===== src/rtl/dds_pkg.sv =====
// Shared constants, FSM encoding and helpers for the DDS command-frame parser.
`timescale 1ns/1ps
package dds_pkg;

   localparam logic [7:0] WF_SQU      = 8'd1;
   localparam logic [7:0] WF_SIN      = 8'd2;
   localparam logic [7:0] WF_TRI      = 8'd3;
   localparam logic [7:0] HDR_DEFAULT = 8'hA5;
   localparam int unsigned FRAME_LEN  = 8;

   typedef enum logic [2:0] {
      ST_IDLE = 3'd0,
      ST_WAVE = 3'd1,
      ST_FREQ = 3'd2,
      ST_AMP  = 3'd3,
      ST_CHK  = 3'd4
   } state_t;

   function automatic logic wave_valid(input logic [7:0] w);
      return (w >= WF_SQU) && (w <= WF_TRI);
   endfunction

endpackage


===== src/rtl/dds_gap_timer.sv =====
// Inter-byte gap counter: cleared by clr or while disabled, pulses timeout
// on the cycle the gap reaches TIMEOUT_CYC.
`timescale 1ns/1ps
module dds_gap_timer #(
   parameter int unsigned TIMEOUT_CYC = 24000
) (
   input  logic clk,
   input  logic rst_n,
   input  logic clr,
   input  logic en,
   output logic timeout
);

   localparam int unsigned CW = $clog2(TIMEOUT_CYC + 1);

   logic [CW-1:0] cnt;

   always_ff @(posedge clk or negedge rst_n) begin
      if (!rst_n) begin
         cnt <= '0;
      end else if (clr || !en) begin
         cnt <= '0;
      end else begin
         cnt <= cnt + 1'b1;
      end
   end

   // Fires one count early so the FSM acts on the TIMEOUT_CYC-th edge.
   assign timeout = en && (cnt == CW'(TIMEOUT_CYC - 1));

endmodule


===== src/rtl/dds_frame_ctrl.sv =====
// Command-frame parser: collects WAVE/FREQ/AMP into shadow registers and
// commits them atomically to the DDS outputs only after a good checksum.
`timescale 1ns/1ps
module dds_frame_ctrl
   import dds_pkg::*;
#(
   parameter int unsigned TIMEOUT_CYC = 24000,
   parameter logic [7:0]  HDR_BYTE    = HDR_DEFAULT
) (
   input  logic        clk,
   input  logic        rst_n,
   input  logic        cs_n,
   input  logic        byte_vld,
   input  logic [7:0]  byte_dat,
   output logic [7:0]  pic_dat,
   output logic [23:0] fre_dat,
   output logic [15:0] amp_dat,
   output logic        SPI_OK,
   output logic        frame_ok,
   output logic        frame_err,
   output logic [7:0]  err_cnt,
   output logic [2:0]  dbg_state
);

   // Byte interface: a byte is taken on any edge where byte_vld is high and
   // cs_n is low; there is no back-pressure, so bytes arriving while an abort
   // or timeout is being handled are simply dropped.

   state_t      state;
   logic [1:0]  idx;
   logic [7:0]  chk_acc;
   logic [7:0]  sh_wave;
   logic [23:0] sh_fre;
   logic [15:0] sh_amp;
   logic        cs_q;
   logic        tmo;
   logic        abort;
   logic        tmo_hit;
   logic        take;
   logic        commit;
   logic        err_evt;

   dds_gap_timer #(.TIMEOUT_CYC(TIMEOUT_CYC)) u_gap (
      .clk     (clk),
      .rst_n   (rst_n),
      .clr     (take),
      .en      (state != ST_IDLE),
      .timeout (tmo)
   );

   // Event priority: cs_n abort, then timeout, then the byte itself.
   always_comb begin
      abort   = (state != ST_IDLE) && cs_n && !cs_q;
      tmo_hit = tmo && !abort;
      take    = byte_vld && !cs_n && !abort && !tmo_hit;
      commit  = take && (state == ST_CHK) && (byte_dat == chk_acc) && wave_valid(sh_wave);
      err_evt = abort || tmo_hit || (take && (state == ST_CHK) && !commit);
   end

   assign dbg_state = state;

   always_ff @(posedge clk or negedge rst_n) begin
      if (!rst_n) begin
         state     <= ST_IDLE;
         idx       <= 2'd0;
         chk_acc   <= 8'd0;
         sh_wave   <= 8'd0;
         sh_fre    <= 24'd0;
         sh_amp    <= 16'd0;
         cs_q      <= 1'b1;
         pic_dat   <= WF_SIN;
         fre_dat   <= 24'd0;
         amp_dat   <= 16'd0;
         SPI_OK    <= 1'b0;
         frame_ok  <= 1'b0;
         frame_err <= 1'b0;
         err_cnt   <= 8'd0;
      end else begin
         cs_q      <= cs_n;
         frame_ok  <= commit;
         frame_err <= err_evt;
         if (err_evt && (err_cnt != 8'hFF)) err_cnt <= err_cnt + 8'd1;
         if (commit) begin
            pic_dat <= sh_wave;
            fre_dat <= sh_fre;
            amp_dat <= sh_amp;
            SPI_OK  <= 1'b1;
         end
         if (abort || tmo_hit) begin
            state <= ST_IDLE;
         end else if (take) begin
            unique case (state)
               ST_IDLE: begin
                  if (byte_dat == HDR_BYTE) begin
                     state   <= ST_WAVE;
                     chk_acc <= 8'd0;
                  end
               end
               ST_WAVE: begin
                  sh_wave <= byte_dat;
                  chk_acc <= chk_acc ^ byte_dat;
                  idx     <= 2'd0;
                  state   <= ST_FREQ;
               end
               ST_FREQ: begin
                  sh_fre  <= {sh_fre[15:0], byte_dat};
                  chk_acc <= chk_acc ^ byte_dat;
                  if (idx == 2'd2) begin
                     idx   <= 2'd0;
                     state <= ST_AMP;
                  end else begin
                     idx <= idx + 2'd1;
                  end
               end
               ST_AMP: begin
                  sh_amp  <= {sh_amp[7:0], byte_dat};
                  chk_acc <= chk_acc ^ byte_dat;
                  if (idx == 2'd1) begin
                     idx   <= 2'd0;
                     state <= ST_CHK;
                  end else begin
                     idx <= idx + 2'd1;
                  end
               end
               ST_CHK:  state <= ST_IDLE;
               default: state <= ST_IDLE;
            endcase
         end
      end
   end

endmodule

===== config.mk =====
export PLATFORM = ihp-sg13g2
export DESIGN_NAME = dds_frame_ctrl
export DESIGN_NICKNAME = d
export VERILOG_FILES = /design/src/rtl/dds_pkg.sv /design/src/rtl/dds_gap_timer.sv /design/src/rtl/dds_frame_ctrl.sv
export SDC_FILE = /design/constraint.sdc
export NUM_CORES = 1
export LEC_CHECK = 0
export ABC_AREA = 1
export BUFFER_PORTS_ARGS = -buffer_cell sg13g2_buf_4
export CORE_AREA = 18 18 192 195
export DETAILED_ROUTE_END_ITERATION = 10
export DIE_AREA = 0 0 210 213
export SLEW_MARGIN = 30
export SYNTH_ARGS = -nofsm -noshare
export SYNTH_HDL_FRONTEND = slang
export SYNTH_SLANG_ARGS = --single-unit

===== constraint.sdc =====
create_clock -name clk -period 3.7 [get_ports clk]
set_clock_uncertainty 0.05 [all_clocks]
set_input_delay 0.185 -clock clk [delete_from_list [all_inputs] [get_ports clk]]
set_output_delay 0.185 -clock clk [all_outputs]
set_load 0.03 [all_outputs]

==> results of run 1 <==
==> layer usage <==
| metal | GRT usage, % | vias to the layer above | wire (µm) |
|---|---|---|---|
| Metal1 | - | 2224 | - |
| Metal2 | 13.19 | 1963 | 9505 |
| Metal3 | 9.790 | 44 | 8625 |
| Metal4 | 0 | 0 | 204 |
| Metal5 | 0 | - | 0 |
==> worst max path at each step <==
stage	from	endpoint	slack (ns)	cells past startpoint
final	dbg_state[0]$_DFFE_PN0P_	amp_dat[12]$_DFFE_PN0P_	1.55	13
after global routing	dbg_state[0]$_DFFE_PN0P_	fre_dat[5]$_DFFE_PN0P_	1.36	14
after CTS	dbg_state[0]$_DFFE_PN0P_	amp_dat[12]$_DFFE_PN0P_	1.55	13
after detailed placement	dbg_state[0]$_DFFE_PN0P_	amp_dat[12]$_DFFE_PN0P_	1.56	13
after global placement	dbg_state[0]$_DFFE_PN0P_	amp_dat[15]$_DFFE_PN0P_	1.72	13
after floorplan	dbg_state[0]$_DFFE_PN0P_	fre_dat[10]$_DFFE_PN0P_	2.21	14
==> cell usage after synthesis <==
cell type and n:
or2_1 1, nand3_1 10, and2_1 1, nand2_2 5, nand4_1 6, buf_1 2, xor2_1 8, inv_2 4
nor2b_2 2, buf_2 10, buf_8 4, nand2_1 115, nand3b_1 2, inv_1 59, a22oi_1 2, a21o_1 2
nand2b_2 1, mux2_1 17, nor3_2 3, o21ai_1 90, nor2b_1 14, nor2_1 25, nand2b_1 2, buf_4 6
nor4_1 4, xnor2_1 6, dfrbpq_1 136, nor3_1 17, a21oi_1 1
==> sequential cells by signal, summed over array words and instances, names as in the netlist <==
| name | cells |
|---|---|
| SPI_OK | 1 |
| amp_dat | 16 |
| chk_acc | 8 |
| cs_q | 1 |
| dbg_state | 3 |
| err_cnt | 8 |
| frame_err | 1 |
| frame_ok | 1 |
| fre_dat | 24 |
| idx | 2 |
| pic_dat | 8 |
| sh_amp | 16 |
| sh_fre | 24 |
| sh_wave | 8 |
| u_gap.cnt | 15 |
==> metrics by stage <==
step | hold WS, ns | instances | area (µm²) | utilization, %
final | 0.04471 | 715 | 13120 | 43.43
after global placement | 0.2165 | 654 | 11510 | 38.09
after floorplan | 0.1858 | 555 | 10390 | -
after detailed placement | 0.2203 | 654 | 11510 | 38.09
after CTS | 0.02510 | 714 | 13110 | 43.38
after global routing | 0.001816 | 715 | 13120 | 43.43
==> cell families (layout without fill, tap and decap cells) <==
logic type | Yosys count | after routing | share of synthesized area [%]
and+or+nand+nor | 208 | 208 | 16.39
DFF | 136 | 136 | 64.15
AOI/OAI and AO/OA | 95 | 95 | 8.403
buffers and inverters | 85 | 245 | 6.132
muxes | 17 | 17 | 2.970
xor gates and xnor gates | 14 | 14 | 1.957
==> worst max-delay path, stage by stage (launching register included) <==
cell and delay, ns:
dfrbpq_1 0.24, inv_2 0.07, nand3b_1 0.19, and2_1 0.13, nand3_1 0.05, nor2b_2 0.04
nor2b_1 0.23, nand2_2 0.12, inv_1 0.05, nand2_1 0.17, buf_1 0.19, buf_1 0.18
buf_1 0.17, mux2_1 0.15
==> area by class of cell <==
| cell class | instances | area share (%) |
|---|---|---|
| Clock buffer | 49 | 11.46 |
| Clock inverter | 8 | 0.3319 |
| Timing Repair Buffer | 125 | 11.24 |
| Multi-Input combinational cell | 334 | 23.52 |
| Sequential cell | 136 | 50.77 |
| Inverter | 63 | 2.669 |
==> power by group <==
group | switching [W] | internal [W]
logic | 0.000333 | 0.000195
clock network | 0.000527 | 0.00129
registers | 0.000111 | 0.00237
total | 0.000971 | 0.00385
==> flow_summary.ini, run 1 <==
[synth]
synthCells = 555
syn_area_um2 = 10390
netlist_top_cells_area = dfrbpq_1 (64%), nand2_1 (8.0%), o21ai_1 (7.9%)
synth_nets = 567
synth_top_area_share_pct = 64.15
yosysTopAreaCell = dfrbpq_1
ys_ff_latch = 136
yosysWarnings = 1
ys_types = 29
seq_area_frac_synth_pct = 64.15
synth_area_per_cell_um2 = 18.71

[sta]
setup_viol = 0
rsz0062_at_grt = no
slew_violations = 0
max_freq_ghz = 0.4655
worst_slack_ns = 1.552
min_period_ns = 2.148
report.final.hold_viol_count = 0
fin_crit_sh_pct = 58.06
finalSetupTns_ns = 0
relSlewSlack_pct = 87.70
drv_fanout = 1
worstMarginPinSlew_ns = 0.3084

[global_routing]
grt_pass1_wl_um = 29300
grt_max_degree = 17
first_global_vias = 4539
grt_overflow = 0
track_usage_pct = 5.652
antenna_found_initial = 0

[layout]
nets = 721
layout-drive-gt1-share_pct = 19.30
antennaDiodeCount = 0
final_common_cell = dfrbpq_1
fillCellCount = 1758
area_growth_pct = 26.34
multiInputGateArea_um2 = 3086
final_cell_mix = dfrbpq_1 (136), nand2_1 (115), o21ai_1 (90)
regArea_um2 = 6662

[floorplan]
row_count = 46
dieArea_um2 = 44730
ios = 74
core_area_um2 = 30210
fp.dieH_um = 213
num_tap_cells = 0
die_x_um = 210
initial_core_util_pct = 34.37

[route]
drtIter0Drc = 149
viasPerCell = 5.917
wl_per_cell_um = 25.64
drc = 0
drtAntennaViolNets = 0
num_vias = 4231
wl_um = 18340
firstDrtPassIters = 4

[worst_setup_path]
critPathRequiredTime_ns = 3.90
crit_type = flip-flop to flip-flop
rrSetupSlack_ns = 1.55
r2r_start = dbg_state[0]$_DFFE_PN0P_
crit_arrival_ns = 2.35
critPathLaunchType = flip-flop
cp-end-kind = flip-flop
rr_endpoint = amp_dat[12]$_DFFE_PN0P_
cp_max_fo = 8
rr_worst_depth = 13

[worst_hold_path]
hold_end = sh_wave[4]$_DFFE_PN0P_
hp-start = byte_dat[4]
min_path_type = primary input to flip-flop
min_path_cells = 3

[cts]
root_buffer = buf_8
clkSinkCount = 136
post_cts_resized = 0
cts_buffers = 49
cts_buffer_depth = 3
cts_tree = done
post-cts-setup-buffers = 0
clk_pin_slew_ns = 0.02
clkLatencyLatePin_ns = 0.37
htree_levels = 5
hold_buffers = 3

[outcome]
status = complete, but fails checks
violations = max-fanout violations

[placement]
post-dp-hpwl_um = 13820
place_ws_ns = 1.559
port_buffers = 73
place.gp.congestion = 0.4982

[flow_run]
drv_cap = 0

[power_and_ir_drop]
p_total_w = 0.004823
max-vdd-ir-drop_mv = 5.457
power.density_nw_per_um2 = 367.6
p_leak_nw = 1169
(Power assumes the default switching activity.)
==> run 2, diff against run 1 <==
ABC_AREA = 0   (was 1)
CORE_AREA = 18 18 193 196   (was 18 18 192 195)
DIE_AREA = 0 0 211 214   (was 0 0 210 213)
clock period = 1.8 ns   (was 3.7 ns; I/O delays follow)
==> run 2 against run 1 <==
The run still ends with max-fanout violations unresolved. Setup slack worse by 1.4 ns. Utilization is 0.82 points higher. Global-route usage is 0.26 points lower. Sequential power is 120% higher. Count of clock-buffer cells in the layout stayed put. Die area is 0.95% higher. Non-clock buffer count is 11 higher. First-iteration DRC count is 23% higher. Final cell count is 13% lower. Fmax is 30% higher. Highest routed layer unchanged.
==> flow_summary.ini, run 2 <==
[worst_setup_path]
crit_end = amp_dat[6]$_DFFE_PN0P_
crit_start = sh_wave[2]$_DFFE_PN0P_
rrSetupSlack_ns = 0.14
cp-end-kind = flip-flop
critPathMaxStageDelay_ns = 0.22
crit_path_frequent_cell = buf_2
rr_worst_depth = 8
critPathRequiredTime_ns = 2.00
cp_num_buf_inv = 3
critPathLaunchType = flip-flop
crit_cells = 8
cp_cell_sequence = or4_1 -> nor4_2 -> nand4_1 -> nand3b_1 -> buf_2 -> buf_2 -> buf_2 -> mux2_1
critPathSlowestCell = or4_1
cp_max_fo = 8
rr_endpoint = amp_dat[6]$_DFFE_PN0P_
crit_family = simple AND/OR/NAND/NOR gates
crit_type = flip-flop to flip-flop
crit_arrival_ns = 1.85
r2r_start = sh_wave[2]$_DFFE_PN0P_

[synth]
synth_top_area_share_pct = 62.94
ys.flop_type = dfrbpq_1
synth_nets = 467
yosysTopAreaCell = dfrbpq_1
ys_ff_latch = 136
post-synth-top-count-cell = dfrbpq_1
syn_area_um2 = 10590
synth_area_per_cell_um2 = 23.26
seq_area_frac_synth_pct = 62.94
netlist_top_cells_area = dfrbpq_1 (63%), mux2_1 (15%), xor2_1 (2.2%)
yosysWarnings = 1
ys_types = 31
yosys-top-cells-count = dfrbpq_1 (136), mux2_1 (88), nor2_1 (30)
synthCells = 455

[global_routing]
first_global_vias = 4162
grt_max_degree = 17
grt_overflow = 0
grt_pass1_wl_um = 27940
antenna_found_initial = 0
track_usage_pct = 5.393

[sta]
setup_viol = 0
max_freq_ghz = 0.6034
worstMarginPinSlew_ns = 0.5777
relSlewSlack_pct = 76.96
fin_crit_sh_pct = 92.08
slew_violations = 0
holdWs_ns = 0.01742
min_period_ns = 1.657
report.final.hold_viol_count = 0
finalSetupTns_ns = 0
drv_fanout = 1

[floorplan]
dieArea_um2 = 45150
core_area_um2 = 30380
ios = 74
die_x_um = 211
num_tap_cells = 0
fp.dieH_um = 214
initial_core_util_pct = 34.84
row_count = 46

[route]
viasPerCell = 6.048
wl_um = 17760
firstDrtPassIters = 4
drc = 0
drtAntennaViolNets = 0
num_vias = 3762
wl_per_cell_um = 28.56
drtIter0Drc = 184

[power_and_ir_drop]
seq_power_share_pct = 52.7
power.density_nw_per_um2 = 766.3
p_int_w = 0.008324
p_comb_share_pct = 11.3
power.switching_w = 0.001976
swShare_pct = 19.19
p_leak_nw = 1176
clock_power_share_pct = 36.0
max-vdd-ir-drop_mv = 12.23

[layout]
layout-drive-gt1-share_pct = 22.99
antennaDiodeCount = 0
final_cell_mix = dfrbpq_1 (136), mux2_1 (88), buf_4 (74)
nets = 628
reg_top3 = fre_dat x24, sh_fre x24
fillCellCount = 1709
area_growth_pct = 27.00
final_common_cell = dfrbpq_1
stdcell_count = 622

[cts]
cts_buffer_depth = 3
cts_tree = done
clkLatencyLatePin_ns = 0.37
clkSinkCount = 136
root_buffer = buf_8
clk_pin_slew_ns = 0.02
cts_buffers = 49
htree_levels = 5

[outcome]
status = complete, but fails checks
violations = max-fanout violations

[placement]
dpl.cell_count = 553
port_buffers = 73
place.gp.congestion = 0.4943
post-dp-hpwl_um = 13330

[flow_run]
drv_cap = 0

[worst_hold_path]
min_path_type = primary input to flip-flop
==> run 2: worst min-delay path by stage <==
| stage | cells past startpoint | endpoint | slack (ns) | startpoint |
|---|---|---|---|---|
| after floorplan | 1 | cs_q$_DFF_PN1_ | 0.1 | cs_n |
| after global placement | 2 | cs_q$_DFF_PN1_ | 0.19 | cs_n |
| after detailed placement | 2 | cs_q$_DFF_PN1_ | 0.19 | cs_n |
| after CTS | 4 | dbg_state[1]$_DFFE_PN0P_ | 0.005 | byte_vld |
| after global routing | 4 | dbg_state[1]$_DFFE_PN0P_ | 0.03 | byte_vld |
| final | 4 | dbg_state[1]$_DFFE_PN0P_ | 0.02 | byte_vld |
==> run 2: cells by family after synthesis <==
logic type | after synthesis | synth area share, %
AOI/OAI and AO/OA | 37 | 3.274
buffers and inverters | 39 | 3.977
muxes | 88 | 15.08
DFF | 136 | 62.94
xor gates and xnor gates | 23 | 3.154
and+or+nand+nor | 132 | 11.57
==> run 2: worst min-delay path, stage by stage <==
cell     delay (ns)
buf_4          0.06
nand2_1        0.08
o21ai_1        0.07
and3_1         0.09
==> run 2: routing by layer <==
layer,share of wire (%),vias to the layer above,global-route usage [%],wire [µm]
Metal5,0,-,0,0
Metal4,1.3,0,0.1095,227
Metal3,46,34,8.911,8182
Metal2,53,1721,13.04,9352
Metal1,-,2007,-,-
==> run 2: power groups by stage <==
stage          Clock, W  Sequential (W)  Combinational, W
3_3_place_gp          0         0.00544           0.00112
2_1_floorplan         0         0.00542          0.000804
5_1_grt         0.00389         0.00550           0.00128
3_5_place_dp          0         0.00547           0.00115
4_1_cts         0.00375         0.00544           0.00117
6_report        0.00371         0.00543           0.00116
==> run 2: what timing repair did <==
action	CTS	global route
endpoints found under the hold margin	36	0
pin swaps	1	1
setup endpoints to repair	5	25
hold buffers	10	0
resized for setup	0	3
setup buffers	2	0
==> run 2: layout make-up <==
class | instances | area, µm² | area share [%]
timing repair buffer | 136 | 1649 | 12.27
clock buffer | 49 | 1504 | 11.19
multi-input combinational | 280 | 3513 | 26.13
clock inverter | 8 | 43.55 | 0.3239
inverter | 13 | 70.76 | 0.5264
sequential | 136 | 6662 | 49.56
==> run 2: through the flow <==
stage / area (µm²) / setup WS [ns] / power [W] / utilization (%)
4_1_cts: 13420 / 0.02401 / 0.01036 / 44.19
5_1_grt: 13440 / -0.007943 / 0.01068 / 44.25
6_report: 13440 / 0.1426 / 0.01030 / 44.25
3_3_place_gp: 11700 / 0.001419 / 0.006553 / 38.50
2_1_floorplan: 10590 / 0.4076 / 0.006219 / -
3_5_place_dp: 11700 / -0.03200 / 0.006615 / 38.50
==> run 3, diff against run 2 <==
PLACE_DENSITY_LB_ADDON = 0.12   (was not set)
==> run 3 against run 2 <==
The flow still finishes with violations (max-fanout violations). Final cell count grew 0.48%. Global-route usage grew 0.11 points. Final area is essentially flat. Setup slack gained 0.0076 ns. Combinational power is essentially flat. Count of clock-buffer cells in the layout is the same. Hold slack lost 0.0020 ns. Utilization is essentially flat. Critical path depth grew 1. Largest power group unchanged.
==> flow_summary.ini, run 3 (same netlist as run 2, synthesis figures left out) <==
[worst_hold_path]
min_path_cells = 4
min_path_type = primary input to flip-flop

[route]
wl_metal3_um = 8549
dr_wl_metal4_um = 115
wl_per_cell_um = 28.86
firstDrtPassIters = 4
wl_um = 18040
drc = 0
num_vias = 3718
viasPerCell = 5.949
drt-metal2-wl_um = 9375
drtAntennaViolNets = 0
drtIter0Drc = 139

[cts]
cts_tree = done
cts_buffers = 49
root_buffer = buf_8
htree_levels = 5
clkSinkCount = 136
clk_pin_slew_ns = 0.03
cts_buffer_depth = 3
clkLatencyLatePin_ns = 0.37

[power_and_ir_drop]
max-vdd-ir-drop_mv = 29.67
swShare_pct = 19.19
p_comb_share_pct = 11.1
p_int_w = 0.008323
power.density_nw_per_um2 = 765.5
power.switching_w = 0.001977
p_leak_nw = 1169
clock_power_share_pct = 36.2
seq_power_share_pct = 52.7

[global_routing]
antenna_found_initial = 0
track_usage_pct = 5.506
grt_pass1_wl_um = 28350
first_global_vias = 4070
grt_max_degree = 17
grt_overflow = 0

[layout]
layout-drive-gt1-share_pct = 22.40
reg_top3 = fre_dat x24, sh_fre x24
nets = 631
antennaDiodeCount = 0
final_common_cell = dfrbpq_1
finalInstanceArea_um2 = 13460
fillCellCount = 1743
final_cell_mix = dfrbpq_1 (136), mux2_1 (88), buf_4 (75)
area_growth_pct = 27.12

[sta]
worstMarginPinSlew_ns = 0.3570
slew_violations = 0
rsz0062_at_grt = no
relSlewSlack_pct = 85.76
report.final.hold_viol_count = 0
setup_viol = 0
finalSetupTns_ns = 0
fin_crit_sh_pct = 91.65
max_freq_ghz = 0.6062
min_period_ns = 1.650
drv_fanout = 1

[worst_setup_path]
crit_arrival_ns = 1.85
cp-end-kind = flip-flop
rr_worst_depth = 7
cp_max_fo = 8
critPathLaunchType = primary input
crit_type = primary input to flip-flop
critPathRequiredTime_ns = 2.00

[floorplan]
dieArea_um2 = 45150
core_area_um2 = 30380
die_x_um = 211
num_tap_cells = 0
ios = 74
initial_core_util_pct = 34.84
row_count = 46
fp.dieH_um = 214

[placement]
post-dp-hpwl_um = 13160
dpl_cell_area_um2 = 11720
port_buffers = 73
place.gp.congestion = 0.4772

[outcome]
violations = max-fanout violations
status = complete, but fails checks

[flow_run]
drv_cap = 0
==> run 3: stage by stage <==
stage / power [W] / hold slack, ns / setup WS, ns / std cells / utilization [%]
floorplan: 0.006219 / 0.09930 / 0.4076 / 455 / -
global placement: 0.006587 / 0.1874 / 0.09573 / 556 / 38.57
detailed placement: 0.006607 / 0.1909 / 0.04658 / 556 / 38.57
CTS: 0.01038 / 0.001267 / 0.03819 / 622 / 44.15
global route: 0.01070 / 0.01742 / 0.001630 / 625 / 44.29
finish: 0.01030 / 0.01543 / 0.1503 / 625 / 44.29
==> run 3: worst max-delay path: stages <==
cell           delay (ns)
dlygate4sd3_1        0.37
buf_4                0.10
nor2b_1              0.09
nor4_1               0.26
nand4_1              0.25
nand3b_1             0.20
buf_8                0.13
buf_1                0.18
mux2_1               0.17
==> run 3: cell type report <==
| cell class | count | area (µm²) | share of cell area, % |
|---|---|---|---|
| sequential | 136 | 6662 | 49.51 |
| multi-input combinational | 280 | 3513 | 26.11 |
| timing repair buffer | 139 | 1662 | 12.35 |
| clock buffer | 49 | 1504 | 11.18 |
| inverter | 13 | 70.76 | 0.5259 |
| clock inverter | 8 | 43.55 | 0.3236 |
==> run 3: worst paths after layout <==
| kind | from | end | slack (ns) |
|---|---|---|---|
| setup reg to reg | chk_acc[2]$_DFFE_PN0P_ | fre_dat[7]$_DFFE_PN0P_ | 0.16 |
| setup / recovery | byte_dat[2] | fre_dat[7]$_DFFE_PN0P_ | 0.15 |
| hold / removal | byte_vld | dbg_state[1]$_DFFE_PN0P_ | 0.02 |
| min in group asynchronous | rst_n | dbg_state[1]$_DFFE_PN0P_ | 0.03 |
| max in group asynchronous | rst_n | sh_amp[12]$_DFFE_PN0P_ | 1.23 |
| hold reg to reg | pic_dat[2]$_DFFE_PN0P_ | pic_dat[2]$_DFFE_PN0P_ | 0.23 |
==> run 3: layer usage <==
metal | GRT usage (%) | part of all wire, % | up-vias
Metal5 | 0 | 0 | -
Metal3 | 9.168 | 47 | 26
Metal2 | 13.33 | 52 | 1672
Metal1 | - | - | 2020
Metal4 | 0 | 0.64 | 0
==> run 3: what timing repair did <==
item / CTS / global route
hold endpoints to repair: 33 / 0
resized for setup: 0 / 2
setup buffers: 0 / 3
hold buffers: 9 / 0
setup endpoints to repair: 0 / 58
==> run 3: power by group through the flow <==
stage / Sequential [W] / Combinational [W] / Clock, W
finish: 0.00543 / 0.00115 / 0.00373
CTS: 0.00545 / 0.00115 / 0.00379
global placement: 0.00547 / 0.00112 / 0
floorplan: 0.00542 / 0.000804 / 0
detailed placement: 0.00547 / 0.00113 / 0
global route: 0.00551 / 0.00126 / 0.00393
